$ cat src/rtl/arbiter_rr.sv
// Round-robin arbiter with a grant quantum: N stb/rdy requesters share one
// registered downstream stage, each beat tagged with its source index.
module arbiter_rr #(
  parameter int W = 8,
  parameter int N = 2,
  parameter int Q = 4
) (
  input  logic                   clk,
  input  logic                   rst,
  input  logic [N-1:0]           s_stb,
  input  logic [N*W-1:0]         s_dat,
  output logic [N-1:0]           s_rdy,
  input  logic                   m_rdy,
  output logic                   m_stb,
  output logic [$clog2(N)+W-1:0] m_dat
);

  localparam int IW = $clog2(N);
  localparam int CW = $clog2(Q+1);

  logic [IW-1:0]   r_owner;
  logic [CW-1:0]   r_cnt;
  logic            r_m_stb;
  logic [IW+W-1:0] r_m_dat;

  logic            w_lock;
  logic            w_valid;
  logic            w_open;
  logic            w_accept;
  logic [IW-1:0]   w_sel;
  logic [W-1:0]    w_sel_dat;

  function automatic logic [IW-1:0] wrap_idx(input logic [IW-1:0] base, input int k);
    int t;
    t = int'(base) + k;
    if (t >= N) t = t - N;
    return IW'(t);
  endfunction

  assign w_lock   = s_stb[r_owner] & (r_cnt != '0) & (r_cnt < CW'(Q));
  assign w_valid  = |s_stb;
  assign w_open   = ~r_m_stb | m_rdy;
  assign w_accept = w_valid & w_open;

  // Scan farthest-first so the nearest requester after the owner wins;
  // k = N lands on the owner itself, giving it the lowest priority.
  always_comb begin
    w_sel = r_owner;
    if (!w_lock) begin
      for (int k = N; k >= 1; k--) begin
        if (s_stb[wrap_idx(r_owner, k)]) w_sel = wrap_idx(r_owner, k);
      end
    end
  end

  assign w_sel_dat = s_dat[int'(w_sel)*W +: W];

  always_comb begin
    s_rdy = '0;
    if (w_accept && !rst) s_rdy[w_sel] = 1'b1;
  end

  always_ff @(posedge clk or posedge rst) begin
    if (rst) begin
      r_m_stb <= 1'b0;
      r_m_dat <= '0;
      r_owner <= IW'(N-1);
      r_cnt   <= '0;
    end else if (w_accept) begin
      r_m_stb <= 1'b1;
      r_m_dat <= {w_sel, w_sel_dat};
      if (w_lock) begin
        r_cnt <= r_cnt + 1'b1;
      end else begin
        r_owner <= w_sel;
        r_cnt   <= CW'(1);
      end
    end else if (m_rdy) begin
      r_m_stb <= 1'b0;
    end
  end

  assign m_stb = r_m_stb;
  assign m_dat = r_m_dat;

endmodule

$ cat config.mk
export PLATFORM = asap7
export DESIGN_NAME = arbiter_rr
export DESIGN_NICKNAME = d
export VERILOG_FILES = /design/src/rtl/arbiter_rr.sv
export SDC_FILE = /design/constraint.sdc
export NUM_CORES = 1
export LEC_CHECK = 0
export BUFFER_PORTS_ARGS = -buffer_cell BUFx4_ASAP7_75t_R
export CORE_ASPECT_RATIO = 0.6
export CORE_MARGIN = 2.5
export CORE_UTILIZATION = 49
export CORNER = BC
export CTS_CLUSTER_DIAMETER = 10
export DETAILED_ROUTE_END_ITERATION = 10
export PLACE_DENSITY = 0.78
export SYNTH_ARGS = -nofsm -noshare
export SYNTH_HDL_FRONTEND = slang
export SYNTH_SLANG_ARGS = --single-unit
export TNS_END_PERCENT = 20
$ cat constraint.sdc
# times in ps, capacitances in fF
create_clock -name clk -period 180 [get_ports clk]
set_input_delay 36 -clock clk [delete_from_list [all_inputs] [get_ports clk]]
set_output_delay 36 -clock clk [all_outputs]
set_load 1 [all_outputs]
## Yosys cells after proc, flatten, opt, wreduce, memory -nomap -nowiden

Cells that the tools add are included.

- Flip-flop bits (word level): 14
- Output and inout port bits: 12
- Logic and storage cells: 50

- Add/subtract/negate cells: 5
- Magnitude comparators: 8
- Shifts and indexed selects: 1
- Multiplexer cells: 19
- Bitwise operators: 6
- Reductions and logical operators: 7

Operators by type and width:

| kind | number |
|---|---|
| $mux W1 | 16 |
| $shiftx A16 B5 Y8 | 1 |
| $lt A1 B2 Y1 const B | 4 |
| $add A1 B2 Y3 const B | 1 |
| $add A3 B1 Y3 const B | 1 |
| $and A1 B1 Y1 | 3 |
| $ge A3 B2 Y1 const B | 1 |
| $lt A3 B3 Y1 const B | 1 |
| $mux W3 | 1 |
| $reduce_bool A3 Y1 | 1 |
| $add A1 B1 Y2 const B | 1 |
| $ge A2 B2 Y1 const B | 1 |
| $logic_and A1 B1 Y1 | 2 |
| $mux W2 | 1 |
| $not A1 Y1 | 2 |
| $reduce_and A2 Y1 | 1 |
| $reduce_bool A2 Y1 | 1 |
| $reduce_or A2 Y1 | 1 |
| $sub A1 B1 Y1 const B | 2 |
| $demux W1 S1 | 1 |
| $ge A1 B1 Y1 const B | 1 |
| $logic_not A1 Y1 | 1 |
| $or A1 B1 Y1 | 1 |

## Depth between registers and ports, before layout

Gate-level depths: netlist of run 1.

- Word-level depth: 15
- Gate-level depth with buffers: 7
- Gate-level depth less buffers: 4

## Least setup slack after synthesis of run 1

OpenSTA, ideal clock, no wires.

- Path kind: flip-flop to output port
- Start point: register r_cnt[0]
- End point: output port s_rdy[0]
- Data arrival time: 153.1 ps
- Required time: 144.0 ps
- Setup slack: -9.1 ps
- Stages on the path, launching flop included: 5
- Path through: DFFASRHQNx1 -> NAND2x2 -> AOI221x1 -> BUFx6f -> OA211x2

- Cells in the longest elaborated chain, start to end: 9

RTL lines:

| item | line | text |
|---|---|---|
| from (decl) | 22 | `logic [CW-1:0] r_cnt;` |
| from (signal assigned) | 73 | `r_cnt <= r_cnt + 1'b1;` |
| parallel branches: the longest is 2 deep, another holds $lt A3 B3 Y1 | -- |  |
| $and A1 B1 Y1 * | 40 | `assign w_lock = s_stb[r_owner] & (r_cnt != '0) & (r_cnt < CW'(Q));` |
| $mux W1 * | 49 | `if (!w_lock) begin` |
| $lt A1 B2 Y1 (not written as such) or $ge A1 B1 Y1 (tied branches) | 60 | `if (w_accept && !rst) s_rdy[w_sel] = 1'b1;` |
| $logic_and A1 B1 Y1 (not written as such) | 60 |  |
| $mux W1 (not written as such) | 60 |  |
| $demux W1 S1 * | 60 |  |
| $mux W2 * | 60 |  |
| to (decl) | 12 | `output logic [N-1:0] s_rdy,` |

Mark *: on every way between the ends.

## Worst setup path in the final report of run 1

- Start point: register r_owner
- End point: output port s_rdy[1]

- Cells in the longest elaborated chain, start to end: 14

RTL lines:

| item | line | text |
|---|---|---|
| from (decl) | 21 | `logic [IW-1:0] r_owner;` |
| from (signal assigned) | 67 | `r_owner <= IW'(N-1);` |
| from (signal assigned) | 75 | `r_owner <= w_sel;` |
| $add A1 B2 Y3 | 35 | `t = int'(base) + k;` |
| $ge A3 B2 Y1 or $sub A1 B1 Y1 (tied branches) | 36 | `if (t >= N) t = t - N;` |
| $mux W1 | 36 |  |
| $mux W1 | 49 |  |
| $mux W1 (not written as such) (2 in series) | 51 | `if (s_stb[wrap_idx(r_owner, k)]) w_sel = wrap_idx(r_owner, k);` |
| $mux W1 (2 in series) | 51 |  |
| $mux W1 * | 49 |  |
| $lt A1 B2 Y1 (not written as such) or $ge A1 B1 Y1 (tied branches) | 60 |  |
| $logic_and A1 B1 Y1 (not written as such) | 60 |  |
| $mux W1 (not written as such) | 60 |  |
| $demux W1 S1 * | 60 |  |
| $mux W2 * | 60 |  |

Every way passes the cells marked *; elsewhere a longest branch is shown, timed or not. The select of a mux whose other input is x is not followed.

==> metrics.txt, run 1 <==
Post-Layout Cell Count=205; Max VDD drop=6312 uV; Cells after Synth=119; combinational share of power=0.620; Routed WL=387 um; final setup violating endpoints=2; RSZ-0062 raised after global routing=yes; leakage=11.52 nW; CP max stage cell=DFFASRHQNx1; Slew HR=0.7638; CTS sink count=14; CTS Hold Bufs=0; final hold viol count=0; first-pass GRT wire length=621 um; Die ar.=121.9 um^2; share of cells above drive strength 1=0.4509; reg2reg setup slack=8 ps; Max stage delay on crit path=48 ps; Root Driver=BUFx2; critical path arrival=171 ps; Sw Share=0.3940; Synth Register Bits=14; Worst-Skew Late Latency=31 ps; ANT cells=0; post-synthesis instance area=17.37 um^2; critical path capture point type=primary output; Slew Viols, Final=0; worst path cell trace=AND2x4 > AO32x2 > OR4x1 > INVx1 > BUFx4f; Ports=33; CTS tree=built; Setup WS post-layout=-26.73 ps; failing checks=negative setup slack; Synth Area per Inst=0.1459 um^2; post-layout min period=206.7 ps; vias=1,243; Reg area=5.307 um^2; DR DRC count=0; drt pass-1 iters=2; Net Sw Power=0.2944 mW; largest net degree at the start of global routing=20; MaxCap Viol Count=0; initial core utilization=0.5279; CP Class=register to primary output; HPWL Detailed=311.7 um; placed cell count=201; final worst-path cycle share=1.149; outcome=finished, violations left; Clock Tree Buf Depth=2; Num CTS Buffers=3; H-Tree Depth=1; Layout area overhead=31.32%; clock share of power=0.117; Cell Pwr Density=32,760 nW/um^2; CP Launch Type=register; vias per inst=6.063; GRT overflow=0; Clock transition at path regs=21 ps; number of global-route vias before repair=1,260; Distinct cells, synth=28; top cells by area, synth=DFFASRHQNx1, AO31x2, OA31x2; All-Layer GR Usage=0.04036; drt first-iter violations=16; worst min path class=input port to asynchronous set/reset pin; fillers=183; Critical Path Fanout Max=3; Yosys top cell area share=0.3056; Rows=16; Die H=9.611 um; Pint=0.4527 mW; wire per inst=1.888 um; YS warnings=1; Core Box Area=32.89 um^2; skew final=0.6813 ps; gpl congestion=0.5230; sequential share of power=0.263; Die W=12.69 um; cell accounting for the most synthesized area=DFFASRHQNx1; worst-margin pin slew=75.57 ps; Multi-input gate area=9.798 um^2; IO buf count=32; NumNets Final=195; sequential element share of the synthesized area=0.3056; postcts setup bufs=0; setup tns final=-45.25 ps; CP Data Required Time=144 ps; ANT nets after route=0; fmax=4837 MHz
==> per-stage QoR <==
step	hold slack (ps)	worst slack (ps)	util	power (mW)	area (um^2)
2_1_floorplan	41.28	-4.543	-	0.5446	17.93
3_3_place_gp	49.07	-1.638	0.6795	0.6576	22.35
3_5_place_dp	48.97	-2.742	0.6795	0.6633	22.35
4_1_cts	25.00	-27.75	0.6933	0.7523	22.80
5_1_grt	25.21	-33.79	0.6933	0.7764	22.80
6_report	25.53	-26.73	0.6933	0.7471	22.80
==> sequential cells by signal (all words and copies together), names as in the netlist <==
register,count
m_dat,9
r_cnt,3
m_stb,1
r_owner,1
==> layout by cell type, fill, tap and decap left out, types with 8 or more instances in the layout <==
cell type    count
INVx1           23
TIEHIx1         14
OAI21x1         12
NAND2x1         19
BUFx4           30
DFFASRHQNx1     14
OA31x2           8
AO31x2           8
BUFx3           13
==> layout make-up <==
| cell class | count | share of cell area |
|---|---|---|
| flip-flops and latches | 14 | 0.2327 |
| multi-input cells | 71 | 0.4297 |
| clock buffers | 4 | 0.01726 |
| well taps | 32 | 0.04092 |
| repair buffers | 47 | 0.2084 |
| tie cells | 14 | 0.02685 |
| inverters | 23 | 0.04412 |
==> kinds of logic (layout without fill, tap and decap cells) <==
group           count (synthesis)  count (layout)  share of synthesized area
compound gates                 42              42                     0.4055
buf+inv                        33              74                     0.1276
flops                          14              14                     0.3056
other cells                     1              14                   0.002519
simple gates                   29              29                     0.1587
==> synthesized netlist by cell type <==
| master | count |
|---|---|
| DFFASRHQNx1 | 14 |
| NAND2x1 | 19 |
| OR4x1 | 1 |
| NOR2x1 | 1 |
| AO21x1 | 1 |
| AND2x2 | 2 |
| OA22x2 | 1 |
| INVx1 | 23 |
| OAI22x1 | 3 |
| AO31x2 | 8 |
| OA211x2 | 1 |
| AO32x2 | 1 |
| OA31x2 | 8 |
| OA221x2 | 1 |
| AOI221x1 | 1 |
| OR3x1 | 2 |
| TIEHIx1 | 1 |
| BUFx6f | 6 |
| NAND3x1 | 1 |
| OAI21x1 | 12 |
| NAND2x2 | 1 |
| AND2x4 | 1 |
| BUFx2 | 3 |
| OA21x2 | 2 |
| AO211x2 | 1 |
| BUFx4f | 1 |
| AND4x1 | 1 |
| AOI21x1 | 2 |
==> layer usage <==
metal / routed length (um) / global-route usage / vias up
M1: - / - / 493
M2: 134 / 0.07628 / 657
M3: 182 / 0.08036 / 64
M4: 37 / 0.02095 / 29
M5: 33 / 0.01979 / 0
M6: 0 / 0 / 0
M7: 0 / 0 / -
==> worst paths after layout <==
check / from / to / cells after the start
worst min register to register: m_dat[8] / m_dat[8] / 2
worst max register to register: r_cnt[1] / r_owner / 5
worst max-delay path: r_owner / s_rdy[1] / 5
max in group asynchronous: rst / r_owner / 3
min in group clk: s_stb[1] / m_stb / 2
worst min-delay path: rst / m_dat[8] / 3
==> power groups by stage <==
stage | combinational (mW) | sequential (mW) | clock, mW
3_5_place_dp | 0.463 | 0.201 | 0
3_3_place_gp | 0.458 | 0.200 | 0
4_1_cts | 0.466 | 0.197 | 0.0893
2_1_floorplan | 0.340 | 0.204 | 0
5_1_grt | 0.484 | 0.199 | 0.0933
6_report | 0.463 | 0.196 | 0.0875
==> what timing repair did <==
item                                    4_1_cts  5_1_grt
endpoints found under the setup margin        2        2
resized for setup                             3        0
pin swaps                                     3        0
==> critical path: cells and delay by family, from the launching register on <==
family	cells	cell delay (ps)
buf+inv	2	21
compound gates	1	27
simple gates	2	43
flops	1	48
Power figures use the tool's default switching activity.
==> run 2: changes to the inputs <==
--- a/config.mk
+++ b/config.mk
@@ -12,7 +12,8 @@
 export CORNER = BC
 export CTS_CLUSTER_DIAMETER = 10
 export DETAILED_ROUTE_END_ITERATION = 10
-export PLACE_DENSITY = 0.78
+export PLACE_DENSITY = 0.83
+export SKIP_LAST_GASP = 1
 export SYNTH_ARGS = -nofsm -noshare
 export SYNTH_HDL_FRONTEND = slang
 export SYNTH_SLANG_ARGS = --single-unit
==> run 2 against run 1 <==
Against the previous run:
- the run still ends with negative setup slack unresolved
- sequential share of layout area decreased by 0.31 points
- register-to-register slack got worse by 11 ps
- count of clock-buffer cells in the layout unchanged
- combinational power increased by 4%
- non-clock buffer count increased by 4
- critical path depth stayed put
- wire length grew 1.0%
- largest power group unchanged
==> metrics.txt, run 2 (synthesized netlist as in run 1, its figures left out) <==
Rows=16 (unchanged); ANT cells=0 (unchanged); All-Layer GR Usage=0.04076 (+0.0004042); CTS Hold Bufs=0 (unchanged); vias=1,287 (+3.5%); clock share of power=0.115 (-0.002); number of global-route vias before repair=1,253 (-0.56%); ANT nets after route=0 (unchanged); Max stage delay on crit path=50 ps (about the same); Core Box Area=32.89 um^2 (unchanged); fmax=4773 MHz (-1.3%); Die H=9.611 um (unchanged); drt pass-1 iters=4 (+2); leakage=11.71 nW (+1.6%); DR WL M3=185 um (+1.6%); setup tns final=-60.46 ps (-15.21 ps); CP Launch Type=register; failing checks=negative setup slack; outcome=finished, violations left; Slew Viols, Final=0 (unchanged); Routed WL=391 um (+1.0%); first-pass GRT wire length=630 um (+1.4%); CP Data Required Time=144 ps (about the same); Sw Share=0.3914 (-0.002601); post-layout min period=209.5 ps (+2.790 ps); H-Tree Depth=1 (unchanged); M4 Routed Length=38 um (+2.7%); Critical Path Fanout Max=4 (+1); WHS=25.50 ps (-0.03720 ps); final setup violating endpoints=3 (+1); CP max stage cell=DFFASRHQNx1; combinational share of power=0.627 (+0.007); M2 WL=133 um (-0.75%); vias per inst=6.158 (+1.6%); Root Driver=BUFx2; family with the most delay on the worst path=flip-flops; Ports=33 (unchanged); CTS sink count=14 (unchanged); critical path capture point type=primary output; skew final=1.372 ps (+0.6909 ps); commonest non-fill, non-tap cell in the layout=BUFx4; Clock transition at path regs=20 ps (about the same); Clock Tree Buf Depth=2 (unchanged); CTS tree=built; Die W=12.69 um (unchanged); worst-margin pin slew=78.86 ps (+3.284 ps); Pint=0.4664 mW (+3.0%); Setup WS post-layout=-29.52 ps (-2.790 ps); Worst-Skew Late Latency=32 ps (about the same); NumNets Final=199 (+2.1%); fin util=0.7026 (+0.009309); worst min path class=input port to asynchronous set/reset pin; Net Sw Power=0.3000 mW (+1.9%); critical path arrival=174 ps (+3 ps); final hold viol count=0 (unchanged); Slew HR=0.7536 (-0.01026); drt first-iter violations=12 (-4); crit path buf inv count=3 (+1); most frequent cells in the layout=BUFx4, INVx1, NAND2x1, BUFx3; RSZ-0062 raised after global routing=yes; Cell Pwr Density=33,170 nW/um^2 (+1.2%); Layout area overhead=33.08%; GRT overflow=0 (unchanged); MaxCap Viol Count=0 (unchanged); CP Class=register to primary output; largest net degree at the start of global routing=20 (unchanged); reg2reg setup slack=-4 ps (-11 ps); worst path cell trace=BUFx3 > AO32x2 > OR4x1 > INVx1 > BUFx4f; Max VDD drop=5870 uV (-7.0%); DR DRC count=0 (unchanged); Largest register FFs=9 (unchanged); initial core utilization=0.5279 (unchanged); Num CTS Buffers=3 (unchanged); wire per inst=1.871 um (-0.90%); IO buf count=32 (unchanged); Die ar.=121.9 um^2 (unchanged); HPWL Detailed=317.8 um (+2.0%); gpl congestion=0.5128 (-2.0%); sequential share of power=0.257 (-0.006); share of cells above drive strength 1=0.4633 (+0.01241); final worst-path cycle share=1.164 (+0.01550)
[run 2: changes by cell type in the layout (fill, tap and decap cells not counted)]
cell	change
BUFx3	+4
BUFx4	+1
BUFx6f	-1
[run 2: metrics by stage]
step	instances	area (um^2)	power, mW	setup WS (ps)
floorplan	132	17.93	0.5446	-4.543
global placement	204	22.61	0.6715	-3.302
detailed placement	204	22.61	0.6807	-4.023
CTS	209	23.11	0.7715	-30.42
global route	209	23.11	0.7940	-34.82
finish	209	23.11	0.7665	-29.52
[run 2: power groups by stage]
stage	Combinational, mW	Clock (mW)	Sequential, mW
2_1_floorplan	0.340	0	0.204
3_3_place_gp	0.471	0	0.200
3_5_place_dp	0.480	0	0.201
4_1_cts	0.485	0.0890	0.198
5_1_grt	0.501	0.0936	0.199
6_report	0.481	0.0884	0.197
[run 2: path summary, 6_finish.rpt]
check	start	cells past startpoint	to
max	r_owner	5	s_rdy[1]
min	rst	3	m_dat[8]
max reg2reg	r_owner	6	r_owner
min reg2reg	m_dat[8]	2	m_dat[8]
max in group asynchronous	rst	3	r_owner
min in group clk	s_stb[1]	2	m_stb
[run 2: area by class of cell]
type,count,area (um^2)
inverter,23,1.006
clock buffer,4,0.3937
sequential,14,5.307
tie,14,0.6124
tap,32,0.9331
fill,170,9.783
multi-input combinational,71,9.798
timing repair buffer,51,5.059
[run 2: metal layers]
metal,part of all wire,vias up,GRT usage
M7,0,-,0
M5,0.087,0,0.02049
M1,-,501,-
M6,0,0,0
M2,0.34,687,0.07632
M4,0.097,26,0.02257
M3,0.47,73,0.08036
[run 2: worst reg2reg max path: cells and delay by family (launching register included)]
kind                   cells  stage delay [ps]
AO/OA/AOI/OAI              3               63
buffers and inverters      3               60
flip-flops                 1               49
[run 2: what timing repair did]
| item | in CTS | in global routing |
|---|---|---|
| gates resized for setup | 1 | 0 |
| setup endpoints to repair | 2 | 3 |
| pin swaps | 4 | 1 |
| setup buffers | 1 | 0 |
==> run 3: changes to the inputs <==
--- a/config.mk
+++ b/config.mk
@@ -7,7 +7,7 @@
 export LEC_CHECK = 0
 export BUFFER_PORTS_ARGS = -buffer_cell BUFx4_ASAP7_75t_R
 export CORE_ASPECT_RATIO = 0.6
-export CORE_MARGIN = 2.5
+export CORE_MARGIN = 1
 export CORE_UTILIZATION = 49
 export CORNER = BC
 export CTS_CLUSTER_DIAMETER = 10
==> run 3 against run 2 <==
Against the previous run:
- the run still ends with negative setup slack unresolved
- utilization decreased by 0.89 points
- non-clock buffer count unchanged
- count of clock-buffer cells in the layout decreased by 1
- die area decreased by 47%
- worst hold slack improved by 2.9 ps
- via count decreased by 0.70%
- first-iteration DRC count decreased by 33%
- maximum frequency increased by 1.7%
- wire length decreased by 15%
- worst setup slack improved by 3.5 ps
- critical endpoint unchanged
- highest routed layer unchanged
==> metrics.txt, run 3 (synthesized netlist as in run 1, its figures left out) <==
most frequent cells in the layout=BUFx4, INVx1, NAND2x1, BUFx3; Ports=33 (unchanged); CTS tree=built; vias per inst=6.144 (-0.22%); Die ar.=64.03 um^2 (-47%); Rows=16 (unchanged); IO buf count=32 (unchanged); Clock Tree Buf Depth=2 (unchanged); sequential share of power=0.268 (+0.011); ANT cells=0 (unchanged); vias=1,278 (-0.70%); critical path capture point type=primary output; Slew HR=0.7648 (+0.01121); Place WS=-4.108 ps (-0.08437 ps); Cell Pwr Density=32,170 nW/um^2 (-3.0%); CTS Hold Bufs=0 (unchanged); outcome=finished, violations left; final worst-path cycle share=1.145 (-0.01937); Num CTS Buffers=3 (unchanged); Final Total Pwr=0.7340 mW (-4.2%); RSZ-0062 raised after global routing=yes; MaxCap Viol Count=0 (unchanged); Largest register FFs=9 (unchanged); Critical Path Fanout Max=3 (-1); skew final=1.678 ps (+0.3055 ps); Multi-input gate area=9.798 um^2 (unchanged); failing checks=negative setup slack; clock share of power=0.079 (-0.036); Worst-Skew Late Latency=31 ps (about the same); wire per inst=1.601 um (-14%); post-layout min period=206.0 ps (-3.487 ps); ANT nets after route=0 (unchanged); Root Driver=BUFx2; placed cell count=204 (unchanged); commonest non-fill, non-tap cell in the layout=BUFx4; NumNets Final=199 (unchanged); H-Tree Depth=1 (unchanged); Pint=0.4428 mW (-5.1%); Net Sw Power=0.2912 mW (-2.9%); final setup violating endpoints=3 (unchanged); CP Data Required Time=144 ps (about the same); Post-Layout Cell Count=208 (-0.48%); final hold viol count=0 (unchanged); CP Class=register to primary output; combinational share of power=0.652 (+0.025); leakage=11.42 nW (-2.4%); fmax=4854 MHz (+1.7%); worst min path class=input port to asynchronous set/reset pin; All-Layer GR Usage=0.06974 (+0.02897); HPWL Detailed=269.5 um (-15%); drt first-iter violations=8 (-4); Clock transition at path regs=17 ps (-3 ps); share of cells above drive strength 1=0.4602 (-0.003050); initial core utilization=0.5279 (unchanged); Die H=6.611 um (-31%); Core Box Area=32.89 um^2 (unchanged); fillers=156 (-8.2%); Reg area=5.307 um^2 (unchanged); gpl congestion=0.4920 (-4.1%); GRT overflow=0 (unchanged); number of global-route vias before repair=1,248 (-0.40%); Sw Share=0.3968 (+0.005307); critical path arrival=170 ps (-3 ps); Slew Viols, Final=0 (unchanged); largest net degree at the start of global routing=20 (unchanged); Layout area overhead=31.40%; Routed WL=333 um (-15%); CTS sink count=14 (unchanged); Die W=9.685 um (-24%); first-pass GRT wire length=553 um (-12%); Setup WS post-layout=-26.03 ps (+3.487 ps); Max VDD drop=6436 uV (+9.6%); CP Launch Type=register; DR DRC count=0 (unchanged); drt pass-1 iters=2 (-2); worst-margin pin slew=75.27 ps (-3.587 ps)
## run 3: changes by cell type in the layout (fill, tap and decap cells not counted), sizes merged
cell,delta
BUF,-1
## run 3: layer usage
metal / wire, um / vias to the layer above / global-route usage
M3: 163 / 71 / 0.1478
M2: 123 / 684 / 0.1406
M7: 0 / - / 0
M1: - / 500 / -
M6: 0 / 0 / 0
M5: 14 / 0 / 0.01751
M4: 31 / 23 / 0.03294
## run 3: layout make-up
cell class	instances	share of cell area
Timing Repair Buffer	51	0.2166
Inverter	23	0.04409
Tie cell	14	0.02684
Tap cell	32	0.04089
Clock buffer	3	0.009585
Sequential cell	14	0.2326
Multi-Input combinational cell	71	0.4294
## run 3: per-stage QoR
step,setup TNS [ps],hold WS (ps),utilization,cell area (um^2)
floorplan,-4.543,41.28,-,17.93
global placement,-3.028,49.17,0.6840,22.50
detailed placement,-4.108,49.11,0.6840,22.50
CTS,-53.22,27.36,0.6937,22.82
global route,-72.16,28.34,0.6937,22.82
finish,-52.71,28.44,0.6937,22.82
## run 3: power by group through the flow
stage / sequential (mW) / combinational (mW) / clock, mW
2_1_floorplan: 0.204 / 0.340 / 0
3_3_place_gp: 0.200 / 0.466 / 0
3_5_place_dp: 0.201 / 0.473 / 0
4_1_cts: 0.197 / 0.480 / 0.0598
5_1_grt: 0.199 / 0.497 / 0.0637
6_report: 0.197 / 0.479 / 0.0581
## run 3: path summary, 6_finish.rpt
check	slack [ps]	startpoint	depth (start not counted)	endpoint
max in group asynchronous	127	rst	3	r_owner
hold reg to reg	50	m_dat[8]	2	m_dat[8]
setup / recovery	-26	r_owner	5	s_rdy[1]
min in group clk	32	s_stb[1]	2	m_stb
hold / removal	28	rst	3	m_dat[8]
setup reg to reg	-2	r_owner	6	r_owner
## run 3: critical path: stages, from the launching register on
cell and delay, ps:
DFFASRHQNx1 49, BUFx3 18, AO32x2 28, OR4x1 23, INVx1 8, BUFx4f 12
## run 3: repair_timing
action | in CTS | in global routing
setup buffers | 1 | 0
setup endpoints to repair | 2 | 3
pin swaps | 3 | 1
resized for setup | 1 | 0
